**src/rtl/muldiv_ctrl.sv**
```systemverilog
// HI/LO owner for the MIPS core: iterative 32-step multiply and restoring divide.
// Define MULDIV_DIV_EN to build the divider; otherwise DIV/DIVU are no-ops.
module muldiv_ctrl (
  input  logic        CLK,
  input  logic        RST,
  input  logic        Valid,
  input  logic [5:0]  Op,
  input  logic [5:0]  Func,
  input  logic [31:0] A,
  input  logic [31:0] B,
  output logic        Busy,
  output logic        Stall,
  output logic [31:0] HiLoRdata,
  output logic [31:0] HI,
  output logic [31:0] LO
);

  typedef enum logic [1:0] {S_IDLE, S_CALC, S_FIX} state_t;

  state_t      state_q;
  logic [4:0]  step_q;
  // Multiply: {partial product, multiplier}. Divide: low half holds dividend/quotient.
  logic [63:0] acc_q;
  logic [31:0] opnd_q;
  logic        sa_q, sb_q;
  logic [31:0] hi_q, lo_q;
`ifdef MULDIV_DIV_EN
  logic        is_div_q, div0_q;
  logic [32:0] rem_q;
  logic [31:0] araw_q;
`endif

  logic        rtype, dec_mfhi, dec_mflo, dec_mthi, dec_mtlo, dec_mul, dec_div;
  logic        dec_any, dec_signed;
  logic [31:0] amag, bmag;

  assign rtype    = Valid && (Op == 6'h00);
  assign dec_mfhi = rtype && (Func == 6'h10);
  assign dec_mthi = rtype && (Func == 6'h11);
  assign dec_mflo = rtype && (Func == 6'h12);
  assign dec_mtlo = rtype && (Func == 6'h13);
  assign dec_mul  = rtype && ((Func == 6'h18) || (Func == 6'h19));
`ifdef MULDIV_DIV_EN
  assign dec_div  = rtype && ((Func == 6'h1A) || (Func == 6'h1B));
`else
  assign dec_div  = 1'b0;
`endif
  assign dec_any    = dec_mfhi | dec_mflo | dec_mthi | dec_mtlo | dec_mul | dec_div;
  assign dec_signed = ~Func[0];

  assign amag = (dec_signed && A[31]) ? -A : A;
  assign bmag = (dec_signed && B[31]) ? -B : B;

  assign Busy      = (state_q != S_IDLE);
  assign Stall     = Busy && dec_any;
  assign HI        = hi_q;
  assign LO        = lo_q;
  assign HiLoRdata = dec_mfhi ? hi_q : (dec_mflo ? lo_q : '0);

  logic [32:0] mul_sum;
  logic [63:0] mul_next, prod_fix;
  logic [31:0] fix_hi, fix_lo;
`ifdef MULDIV_DIV_EN
  logic [32:0] div_sh, rem_next;
  logic [33:0] div_diff;
  logic [31:0] quo_next;
`endif

  always_comb begin
    mul_sum  = {1'b0, acc_q[63:32]} + (acc_q[0] ? {1'b0, opnd_q} : 33'd0);
    mul_next = {mul_sum, acc_q[31:1]};
    prod_fix = (sa_q ^ sb_q) ? -acc_q : acc_q;
    fix_hi   = prod_fix[63:32];
    fix_lo   = prod_fix[31:0];
`ifdef MULDIV_DIV_EN
    div_sh   = {rem_q[31:0], acc_q[31]};
    div_diff = {1'b0, div_sh} - {2'b00, opnd_q};
    rem_next = div_diff[33] ? div_sh : div_diff[32:0];
    quo_next = {acc_q[30:0], ~div_diff[33]};
    if (is_div_q) begin
      // Divide by zero reports the raw dividend and skips the sign fix.
      fix_lo = div0_q ? '1 : ((sa_q ^ sb_q) ? -acc_q[31:0] : acc_q[31:0]);
      fix_hi = div0_q ? araw_q : (sa_q ? -rem_q[31:0] : rem_q[31:0]);
    end
`endif
  end

  always_ff @(posedge CLK or posedge RST) begin
    if (RST) begin
      state_q  <= S_IDLE;
      step_q   <= '0;
      acc_q    <= '0;
      opnd_q   <= '0;
      sa_q     <= 1'b0;
      sb_q     <= 1'b0;
      hi_q     <= '0;
      lo_q     <= '0;
`ifdef MULDIV_DIV_EN
      is_div_q <= 1'b0;
      div0_q   <= 1'b0;
      rem_q    <= '0;
      araw_q   <= '0;
`endif
    end else begin
      case (state_q)
        S_IDLE: begin
          if (dec_mthi) hi_q <= A;
          if (dec_mtlo) lo_q <= A;
          if (dec_mul || dec_div) begin
            state_q <= S_CALC;
            step_q  <= '0;
            sa_q    <= dec_signed && A[31];
            sb_q    <= dec_signed && B[31];
`ifdef MULDIV_DIV_EN
            is_div_q <= dec_div;
            div0_q   <= (B == 32'd0);
            rem_q    <= '0;
            araw_q   <= A;
`endif
            if (dec_div) begin
              acc_q  <= {32'd0, amag};
              opnd_q <= bmag;
            end else begin
              acc_q  <= {32'd0, bmag};
              opnd_q <= amag;
            end
          end
        end
        S_CALC: begin
          step_q <= step_q + 5'd1;
`ifdef MULDIV_DIV_EN
          if (is_div_q) begin
            acc_q <= {32'd0, quo_next};
            rem_q <= rem_next;
          end else begin
            acc_q <= mul_next;
          end
`else
          acc_q <= mul_next;
`endif
          if (step_q == 5'd31) state_q <= S_FIX;
        end
        S_FIX: begin
          hi_q    <= fix_hi;
          lo_q    <= fix_lo;
          step_q  <= '0;
          state_q <= S_IDLE;
        end
        default: state_q <= S_IDLE;
      endcase
    end
  end

endmodule

```
**config.mk**
```make
export PLATFORM = ihp-sg13g2
export DESIGN_NAME = muldiv_ctrl
export DESIGN_NICKNAME = d
export VERILOG_FILES = /design/src/rtl/muldiv_ctrl.sv
export SDC_FILE = /design/constraint.sdc
export NUM_CORES = 1
export LEC_CHECK = 0
export BUFFER_PORTS_ARGS = -buffer_cell sg13g2_buf_1
export CORE_MARGIN = 35
export CORE_UTILIZATION = 47
export DETAILED_ROUTE_END_ITERATION = 8
export GPL_ROUTABILITY_DRIVEN = 1
export HOLD_SLACK_MARGIN = 0.05
export PLACE_DENSITY_LB_ADDON = 0.12
export SLEW_MARGIN = 20
export SYNTH_ARGS = -nofsm -noshare
export SYNTH_HDL_FRONTEND = slang
export SYNTH_SLANG_ARGS = --single-unit
```
**constraint.sdc**
```tcl
create_clock -name CLK -period 3.4 [get_ports CLK]
set_input_delay 0.51 -clock CLK [delete_from_list [all_inputs] [get_ports CLK]]
set_output_delay 0.51 -clock CLK [all_outputs]
set_load 0.01 [all_outputs]
```
# After elaboration in Yosys (flattened, before gate mapping)

Index checks and enable logic that the tools add are counted.

Add/sub/neg operators: 5
Multiply operators: 0
Div/mod/pow operators: 0
$lt $le $gt $ge: 0
Equality and inequality tests: 13
Shift-type cells: 0
Muxes and demuxes: 17
Bitwise operators: 6
Reductions and logical operators: 22

Operators with widths:

| cell                                                                  | count |
|---|---|
| 32-bit two-way mux                                                    | 7 |
| 64-bit two-way mux                                                    | 2 |
| 32-bit one-hot mux with 2 select lines                                | 2 |
| 64-bit one-hot mux with 2 select lines                                | 1 |
| 32-bit negator                                                        | 2 |
| 64-bit negator                                                        | 1 |
| 6-bit by 5-bit equality test with 1-bit output, second input constant | 6 |
| 32-bit by 32-bit adder with 33-bit output                             | 1 |
| 5-bit one-hot mux with 3 select lines                                 | 1 |
| 2-bit AND reduction                                                   | 6 |
| 1-bit logical AND                                                     | 9 |
| 2-bit inequality test, second input constant                          | 4 |
| 6-bit zero test                                                       | 1 |
| 2-bit nonzero test                                                    | 3 |
| 5-bit by 1-bit adder with 5-bit output, second input constant         | 1 |
| 5-bit equality test, second input constant                            | 1 |
| 5-bit two-way mux                                                     | 1 |
| 2-bit two-way mux                                                     | 2 |
| 1-bit bitwise OR                                                      | 4 |
| 2-bit one-hot mux with 2 select lines                                 | 1 |
| 3-bit nonzero test                                                    | 1 |
| 2-bit by 1-bit equality test with 1-bit output, second input constant | 1 |
| 2-bit equality test, second input constant                            | 1 |
| 2-bit zero test                                                       | 1 |
| other kinds (3)                                                       | 3 |

Register bits after elaboration: 169
Latch bits: 0
Bits in writable memories: 0
Memory bits (read-only): 0
Input port bits: 79
Output and inout port bits: 98
Logic and storage cells: 71
Memories: 0

# Longest topological paths before layout

Gate-level depths: netlist (run 1).

Depth after elaboration: 8
Gate-level depth with buffers: 14
Mapped depth without buffers: 9

# Worst setup path after synthesis (run 1)

Ideal clock, no wire load.

Kind: in2reg
Start point: in A[5]
End point: reg opnd_q[30]
Library setup time: 0.127 ns
Arrival: 1.895 ns
Data required time: 3.273 ns
Setup slack: 1.378 ns
Stages: 13
Buffers on the path: 4
Path through: buf_8 nor3_1 nand4_1 buf_4 nor4_2 nand4_1 buf_4 nor4_2 and2_1 buf_8 a21oi_2 xnor2_1 o21ai_1

Word-level cells in the longest chain between the ends: 2

Ends and longest elaborated chain:

| element              | RTL line | RTL |
|---|---|---|
| from (decl)          | 9        | `input logic [31:0] A,` |
| 32-bit negator       | 51       | `assign amag = (dec_signed && A[31]) ? -A : A;` |
| 32-bit two-way mux   | 51       |  |
| to (signal assigned) | 122      | `opnd_q <= bmag;` |
| to (signal assigned) | 125      | `opnd_q <= amag;` |
| to (decl)            | 24       | `logic [31:0] opnd_q;` |

No other way between the ends.
A chain may end at the register's enable or synchronous reset.

# Worst setup path after layout (run 1)

Start point: in Op[4]
End point: out HiLoRdata[12]

Word-level cells in the longest chain between the ends: 5
Elaborated cells between the ends (all ways): 6
Classes of those cells: mux: 2; reduce/logical: 4

Ends and longest elaborated chain:

| element              | RTL line | RTL |
|---|---|---|
| from (decl)          | 7        | `input logic [5:0] Op,` |
| 6-bit zero test *    | 37       | `assign rtype = Valid && (Op == 6'h00);` |
| 1-bit logical AND *  | 37       |  |
| 1-bit logical AND    | 40       | `assign dec_mflo = rtype && (Func == 6'h12);` |
| 32-bit two-way mux   | 58       | `assign HiLoRdata = dec_mfhi ? hi_q : (dec_mflo ? lo_q : '0);` |
| 32-bit two-way mux * | 58       |  |
| to (decl)            | 13       | `output logic [31:0] HiLoRdata,` |

Every way passes the cells marked *; elsewhere a longest branch is shown, timed or not.

==> results.md, run 1 <==
* Outcome: finished with violations
* Failing checks: fanout limit
* Post-DP HPWL at 53370 microns
* CP startpoint kind: primary input
* Crit. End Element: primary output
* Iter 0 DRT Violations at 774
* I/O Buffers at around 180
* WL final at 65090 microns
* Clock latency on the worst-skew pair at roughly 0.37 ns
* Final net count at between 2000 and 2500
* Number of distinct library cells after synthesis at 37
* Residual DRC at 0
* Clock root cell: buf_8
* CP Cell Sequence: buf_1, nor4_1, nand4_1, or3_1, buf_1, buf_1, nor2_1, buf_1
* Multi-input logic area at between 10000 and 15000 sq um
* Die Height at a little over 300 microns
* Layout cell share with drive strength beyond 1 at approximately 3.4%
* Total GRT Usage at 9.264%
* Setup bufs post-CTS at 0
* # IOs at ~180
* Most frequent CP cell: buf_1
* Fillers at ~3100
* Final Hold Viols at 0
* Worst Skew at about 0.0064 ns
* Synth Cell Area at about 25000 sq um
* Critical path class: in -> out
* Post-cts resize count at 0
* Pin count of the biggest net entering global routing at 17
* Die W at 301.6 microns
* Max Slew Vio Count at 0
* CTS tree: done
* Bufs and invs on worst path at 4
* Most common cell in the synthesized netlist: nand2_1
* Vias in the first global route at approximately 13000
* Tap Cells at 0
* Core area at roughly 52000 sq um
* Critical path data required time at 2.89 ns
* Largest stage delay, worst path at roughly 0.33 ns
* CTS Buf Count at between 40 and 50
* Synth area leaders: dfrbpq_1 33%, o21ai_1 7.3%, nand2_1 6.5%
* Unrepaired setup endpoints after global routing: no
* Post-DRT Antenna Nets at 0
* Storage element area at a little over 8000 sq um
* H-tree depth at 5
* Net Count, Synth at 1976
* Die area at approximately 90000 sq um
* Hold WS at roughly 0.29 ns
* Max-cap violations at 0
* Peak Freq at 384.3 MHz
* Pre-antenna DRT Iters at 5
* Slowest stage cell on the critical path: or3_1
* First-pass GRT wire length at roughly 97000 microns
* Minimum clock period at roughly 2.6 ns
* Max transition margin at about 74%
* Maximum VDD drop at 4.280 mV
* Final Setup Violations at 0
* Slew @ Worst Pin at roughly 0.65 ns
* Initial Utilization at between 40% and 50%
* Hold WC Path Type: reg -> reg
* Crit-path max FO at 8
* GPL Wtd Cong at between 0.5 and 0.6
* Total placed cells including tap cells at between 1500 and 2000
* # rows at 60
* Synth top area share at about a third
* Synthesized flop and latch total at between 150 and 200
* Ant diodes at 0
* Delay-heaviest family, CP: simple AND/OR/NAND/NOR gates
* Vias post-DR at 13160
* Cell count after synthesis at around 1900
* Max-fanout violation count at 1
* Post-CTS Hold Fix Bufs at 0
* Grt ovf at 0
* Max clock buf depth at 3
* Initial antenna violation count at 0
* Routed WL per cell at 31.64 microns
* Yosys top cell by area: dfrbpq_1
* Mean Syn Cell Area at roughly 13 sq um
* Total power at about 6000 uW
* Crit path DAT at 2.09 ns
* Register area share after synthesis at between 30% and 40%
* Clock sinks at 169
* Static Leak at around 1.7 uW
* Final std cells w/o fill at ~2100
* Tcrit/Tclk final at 76.53%
* Total negative slack for setup checks at 0 ns
* Commonest cells in the synthesized netlist: 226 x nand2_1, 203 x o21ai_1, 191 x nor2_1
* Area grow syn2layout at 6.678%
* Post-layout util at about 51%
* Pwr dens at about 230 nW/um^2
* Synth Warn # at 1
* Clk slew on worst S/H paths at approximately 0.030 ns
* Most used DFF post-synth: dfrbpq_1
* Vias per cell at 6.398
[worst min-delay path: stages, from the launching register on]
cell,delay [ns]
dfrbpq_1,0.18
nand2_1,0.04
o21ai_1,0.04
[state kept, by name, indices dropped and copies added, names as in the netlist]
name and cells:
opnd_q 32, acc_q 64, sb_q 1, step_q 5, HI 32, state_q 2
sa_q 1, LO 32
[per-layer routing]
layer	track usage [%]	wire (microns)	up-vias
Metal5	0	8	-
Metal4	0	1675	2
Metal3	16.64	32050	289
Metal2	20.75	31360	6153
Metal1	-	-	6716
[final cells by class]
type	instances	share of cell area [%]
clock buffers	49	5.592
inverters	73	1.484
repair buffers	356	9.620
clock inverters	9	0.1821
multi-input cells	1401	52.34
flip-flops and latches	169	30.78
[per-stage QoR]
stage / instance area [sq um] / setup WS [ns]
floorplan: 25210 / 1.219
global placement: 25340 / 0.8175
detailed placement: 25340 / 0.7775
CTS: 26900 / 0.8385
global route: 26900 / 0.6818
finish: 26900 / 0.7979
[cells in the final DEF, fill, tap and decap left out, types with 13 or more instances in the layout]
master	n
nor2b_1	75
nor3_1	42
a22oi_1	56
xnor2_1	110
o21ai_1	203
buf_1	354
or2_1	21
nand4_1	18
nor2_1	191
buf_16	16
a21oi_1	159
dfrbpq_1	169
a221oi_1	19
nand2_1	226
xor2_1	65
and2_1	28
nor4_1	13
inv_1	81
mux2_1	59
a21o_1	19
nand3_1	37
buf_8	33
[final timing paths]
kind	start	endpoint	slack, ns	depth (start not counted)
max in group asynchronous	RST	LO[2]	2.04	6
worst min-delay path	acc_q[46]	acc_q[46]	0.29	2
worst max-delay path	Op[4]	HiLoRdata[12]	0.80	8
worst min register to register	acc_q[46]	acc_q[46]	0.29	2
worst max register to register	acc_q[0]	acc_q[61]	0.93	12
min in group asynchronous	RST	LO[24]	0.47	2
[logic make-up after synthesis]
kind of cell	count (synthesis)	share of synthesized area [%]
xor gates and xnor gates	175	10.08
buffers and inverters	327	11.33
DFF	169	32.84
and+or+nand+nor	707	23.73
muxes	62	4.484
AOI/OAI and AO/OA	457	17.54
[power breakdown]
group          internal (uW)  switching [uW]
clock                   1400             716
combinational            361             594
sequential              2820             160
(Power assumes the default switching activity.)
==> inputs of run 2 (changes only) <==
==> constraint.sdc (replaced) <==
create_clock -name CLK -period 2.45 [get_ports CLK]
set_input_delay 0.3675 -clock CLK [delete_from_list [all_inputs] [get_ports CLK]]
set_output_delay 0.3675 -clock CLK [all_outputs]
set_load 0.01 [all_outputs]
==> run 2 against run 1 <==
Net effect: the run still ends with fanout limit unresolved; combinational power increased by 39%; clock power grew 38%; global-route usage hardly changed; die area did not move; non-clock buffer count rose by 35; critical path type is now reg -> reg; largest cell class unchanged; largest power group unchanged.
==> results.md, run 2 (synthesized netlist as in run 1, its figures left out) <==
* Outcome: finished with violations
* Failing checks: fanout limit
* CTS tree: done
* Clock sinks at around 170
* Crit path DAT at approximately 2.5 ns
* H-tree depth at 5
* Pre-antenna DRT Iters at 4
* Total placed cells including tap cells at between 2000 and 2500
* Area grow syn2layout at 7.865%
* Post-CTS Hold Fix Bufs at 0
* Crit-path max FO at 8
* Vias in the first global route at between 10000 and 15000
* Fin worst setup slack at about 0.24 ns
* Reg2reg start: acc_q[0]
* DP Area at between 20000 and 30000 sq um
* Residual DRC at 0
* Hold WC Path Type: in -> reg
* Die Height at 301.6 microns
* Final Setup Violations at 0
* # IOs at approximately 180
* Critical path class: reg -> reg
* Total GRT Usage at about 9.2%
* Iter 0 DRT Violations at roughly 700
* Tap Cells at 0
* Clk slew on worst S/H paths at ~0.03 ns
* Final net count at ~2200
* Most frequent CP cell: buf_1
* CP startpoint kind: flip-flop
* Pin count of the biggest net entering global routing at 17
* Commonest non-fill, non-tap cells in the layout: 370 x buf_1, 226 x nand2_1, 203 x o21ai_1, 191 x nor2_1, 169 x dfrbpq_1
* Crit. End Element: flip-flop
* Maximum VDD drop at 7.708 mV
* Critical path data required time at ~2.7 ns
* Max-fanout violation count at 1
* Commonest non-fill, non-tap cell in the layout: buf_1
* Max transition margin at about 79%
* Slowest stage cell on the critical path: or4_1
* Setup bufs post-CTS at 0
* Top reg by flops: acc_q
* I/O Buffers at 176
* Pre-CTS setup slack at around 0.15 ns
* R2R setup slack at between 0.2 and 0.25 ns
* Vias post-DR at roughly 13000
* Critical Path End: acc_q[56]
* Layout cell share with drive strength beyond 1 at between 4 and 5%
* Post-DRT Antenna Nets at 0
* Peak Freq at around 450 MHz
* GPL Wtd Cong at between 0.5 and 0.6
* CP Cell Sequence: buf_2, buf_1, buf_1, buf_1, a21oi_1, a221oi_1, and2_1, a22oi_1, or4_1, a21oi_1, nand2b_1, a21o_1, nand3_1
* Finished Cell Area at between 20000 and 30000 sq um
* Crit path launch: acc_q[0]
* Minimum clock period at about 2.2 ns
* Tcrit/Tclk final at 90.02%
* R2R depth at 13
* Total negative slack for setup checks at 0 ns
* Ant diodes at 0
* Unrepaired setup endpoints after global routing: no
* Post-layout util at just over 50%
* Post-cts resize count at 0
* Final std cells w/o fill at about 2100
* Post-DP HPWL at approximately 53000 microns
* Fillers at roughly 3100
* Max Slew Vio Count at 0
* Largest register FFs at 64
* Routed WL per cell at approximately 31 microns
* Vias per cell at around 6.4
* First-pass GRT wire length at between 90000 and 100000 microns
* Initial antenna violation count at 0
* WL final at 65270 microns
* Endpoint of the worst-slack reg-to-reg timing path: acc_q[56]
* CTS Buf Count at 49
* # rows at 60
* Clock root cell: buf_8
* Clock latency on the worst-skew pair at about 0.38 ns
* Largest stage delay, worst path at ~0.28 ns
* Max-cap violations at 0
* Pwr dens at 309.5 nW/um^2
* Core area at ~52000 sq um
* Initial Utilization at between 40% and 50%
* Worst Skew at a little under 0.008 ns
* Grt ovf at 0
* Slew @ Worst Pin at between 0.5 and 0.6 ns
* Die W at between 300 and 400 microns
* Static Leak at around 1.7 uW
* Max clock buf depth at 3
* Die area at just over 90000 sq um
* Final Hold Viols at 0
[run 2: changes by cell type in the layout (fill, tap and decap cells not counted)]
| cell | previous run | this run |
|---|---|---|
| buf_4 | 0 | 2 |
| buf_1 | 354 | 370 |
| buf_2 | 2 | 19 |
[run 2: metrics by stage]
| stage | power, uW | hold slack, ns |
|---|---|---|
| detailed placement | 5486 | 0.2921 |
| finish | 8417 | 0.2153 |
| CTS | 8412 | 0.1867 |
| global route | 8710 | 0.2103 |
| global placement | 5476 | 0.2914 |
| floorplan | 5207 | 0.2721 |
[run 2: per-layer routing]
| metal | vias up | track usage [%] | wire (microns) |
|---|---|---|---|
| Metal5 | - | 0 | 4 |
| Metal4 | 2 | 0.1591 | 1592 |
| Metal3 | 269 | 16.40 | 31680 |
| Metal2 | 6276 | 20.77 | 32000 |
| Metal1 | 6777 | - | - |
[run 2: final cells by class]
cell class / instances / area [sq um] / share of cell area [%]
multi-input cells: 1401 / 14080 / 51.76
repair buffers: 391 / 2887 / 10.61
inverters: 73 / 399.2 / 1.468
clock inverters: 9 / 48.99 / 0.1801
flip-flops and latches: 169 / 8279 / 30.44
clock buffers: 49 / 1504 / 5.531
[run 2: report_power, final]
group | switching (uW) | internal (uW)
Clock | 979 | 1950
Combinational | 817 | 515
Sequential | 239 | 3920
[run 2: worst min path at each step]
stage	startpoint	end	slack (ns)	cells past startpoint
floorplan	step_q[2]	step_q[2]	0.27	1
global placement	step_q[2]	step_q[2]	0.29	1
detailed placement	step_q[2]	step_q[2]	0.29	1
CTS	B[31]	acc_q[31]	0.19	3
global route	B[31]	acc_q[31]	0.21	3
finish	B[31]	acc_q[31]	0.22	3
[run 2: critical path, delay by kind of cell, from the launching register on]
family	cells	cell delay (ns)
buffers and inverters	4	0.66
and+or+nand+nor	4	0.60
AOI/OAI and AO/OA	5	0.59
DFF	1	0.22
==> inputs of run 3 (changes only) <==
--- a/config.mk
+++ b/config.mk
@@ -11,7 +11,7 @@
 export DETAILED_ROUTE_END_ITERATION = 8
 export GPL_ROUTABILITY_DRIVEN = 1
 export HOLD_SLACK_MARGIN = 0.05
-export PLACE_DENSITY_LB_ADDON = 0.12
+export PLACE_DENSITY = 0.67
 export SLEW_MARGIN = 20
 export SYNTH_ARGS = -nofsm -noshare
 export SYNTH_HDL_FRONTEND = slang
==> run 3 against run 2 <==
Net effect: the run still ends with fanout limit unresolved; critical path depth fell by 1; first-iteration DRC count rose by 21%; hold slack improved by 0.0073 ns; critical path type unchanged.
==> results.md, run 3 (synthesized netlist as in run 1, its figures left out) <==
* Crit-path max FO at 8
* Total negative slack for setup checks at 0 ns
* Grt ovf at 0
* Crit. End Element: flip-flop
* Reg2reg start: acc_q[0]
* Storage element area at a little over 8000 sq um
* Vias per cell at roughly 6.5
* Slew @ Worst Pin at 0.4231 ns
* Clock power frac at 34.7%
* Routed WL per cell at roughly 31 microns
* Vias in the first global route at around 13000
* Vias post-DR at around 14000
* Peak Freq at around 470 MHz
* Hold path cells at 3
* Core area at between 50000 and 60000 sq um
* Clk slew on worst S/H paths at 0.03 ns
* Multi-input logic area at approximately 14000 sq um
* Post-CTS Hold Fix Bufs at 0
* Grt Metal3 use at between 15 and 20%
* R2R depth at 12
* Combinational power share at around 16%
* Hold EP: acc_q[31]
* Max clock buf depth at 3
* Failing checks: fanout limit
* Hold Startpoint: B[31]
* CTS tree: done
* Psw at ~2000 uW
* I/O Buffers at around 180
* Commonest non-fill, non-tap cells in the layout: 366 x buf_1, 226 x nand2_1, 203 x o21ai_1, 191 x nor2_1, 169 x dfrbpq_1
* Clock root cell: buf_8
* # rows at 60
* Tap Cells at 0
* Die area at between 90000 and 100000 sq um
* Global route hottest layer: Metal2
* Final Hold Viols at 0
* Total GRT Usage at a little over 9%
* Tcrit/Tclk final at 86.47%
* Setup bufs post-CTS at 0
* Initial Utilization at around half
* CTS Buf Count at 49
* Max-cap violations at 0
* Top reg by flops: acc_q
* WL final at 64120 microns
* GPL Wtd Cong at between 0.5 and 0.6
* Die Height at around 300 microns
* Minimum clock period at 2.118 ns
* # IOs at ~180
* Post-layout util at roughly half
* GR Layer Usage Metal2 at between 20 and 25%
* Switch share at 23.89%
* Unrepaired setup endpoints after global routing: no
* Pre-antenna DRT Iters at 5
* Max-fanout violation count at 1
* H-tree depth at 5
* Pwr dens at around 310 nW/um^2
* Post-cts resize count at 0
* Post-DP HPWL at ~53000 microns
* Pint at roughly 6400 uW
* Area grow syn2layout at 8.017%
* GR Metal4 Demand/Resource at less than 1%
* Pin count of the biggest net entering global routing at 17
* Final net count at 2162
* Clock latency on the worst-skew pair at 0.38 ns
* Layout cell share with drive strength beyond 1 at around 4.4%
* Static Leak at 1.709 uW
* Commonest non-fill, non-tap cell in the layout: buf_1
* Max transition margin at between 80% and 90%
* Worst Skew at between 0.015 and 0.02 ns
* Final Setup Violations at 0
* Clock sinks at between 150 and 200
* Crit path DAT at 2.37 ns
* Endpoint of the worst-slack reg-to-reg timing path: acc_q[56]
* Critical path data required time at roughly 2.7 ns
* Sequential share of power at 49.4%
* Post-DRT Antenna Nets at 0
* R2R setup slack at roughly 0.33 ns
* Die W at around 300 microns
* Residual DRC at 0
* Maximum VDD drop at approximately 8.9 mV
* Critical path class: reg -> reg
* CP startpoint kind: flip-flop
* Hold WC Path Type: in -> reg
* Iter 0 DRT Violations at 835
* Outcome: finished with violations
* Max Slew Vio Count at 0
* Ant diodes at 0
* Largest register FFs at 64
* Fillers at 3093
* First-pass GRT wire length at ~96000 microns
* Initial antenna violation count at 0
-- run 3: per-stage QoR --
| stage | cell area [sq um] | hold WS, ns | setup slack (ns) | std cells | power [uW] |
|---|---|---|---|---|---|
| after floorplan | 25210 | 0.2721 | 0.4118 | 1897 | 5207 |
| after global placement | 25680 | 0.2770 | 0.3058 | 2032 | 5443 |
| after detailed placement | 25680 | 0.2782 | 0.2751 | 2032 | 5466 |
| after CTS | 27230 | 0.1971 | 0.3600 | 2090 | 8358 |
| after global routing | 27230 | 0.1999 | 0.1303 | 2090 | 8657 |
| final | 27230 | 0.2226 | 0.3315 | 2090 | 8379 |
-- run 3: cell type report --
cell class | count | area share [%]
clock buffer | 49 | 5.523
inverter | 73 | 1.466
multi-input combinational | 1401 | 51.69
timing repair buffer | 389 | 10.74
clock inverter | 9 | 0.1799
sequential | 169 | 30.40
-- run 3: how the worst max path moves through the flow --
stage                    from    endpoint  slack [ns]  depth (start not counted)
floorplan                 RST       HI[0]        0.41                          1
global placement         A[4]  opnd_q[30]        0.31                         10
detailed placement       A[0]  opnd_q[30]        0.28                         10
CTS                  acc_q[0]   acc_q[56]        0.36                         12
global route        acc_q[39]   acc_q[47]        0.13                         11
finish               acc_q[0]   acc_q[56]        0.33                         12
-- run 3: metal layers --
| layer | wire (microns) | part of all wire [%] | vias up |
|---|---|---|---|
| Metal1 | - | - | 6775 |
| Metal2 | 31690 | 49 | 6380 |
| Metal3 | 29850 | 47 | 402 |
| Metal4 | 2534 | 4.0 | 2 |
| Metal5 | 45 | 0.070 | - |
-- run 3: power groups by stage --
stage	combinational [uW]	clock (uW)	sequential, uW
6_report	1330	2910	4140
3_5_place_dp	1300	0	4170
5_1_grt	1460	3020	4170
2_1_floorplan	1220	0	3990
3_3_place_gp	1280	0	4160
4_1_cts	1310	2910	4140
-- run 3: worst max-delay path, cell delays in order, from the launching register on --
cell,delay (ns)
dfrbpq_1,0.30
buf_2,0.20
buf_1,0.14
buf_1,0.18
a21oi_1,0.07
nor3_1,0.13
a22oi_1,0.10
a21o_1,0.16
or4_1,0.27
a21oi_1,0.16
o21ai_1,0.12
a21o_1,0.13
nand3_1,0.04
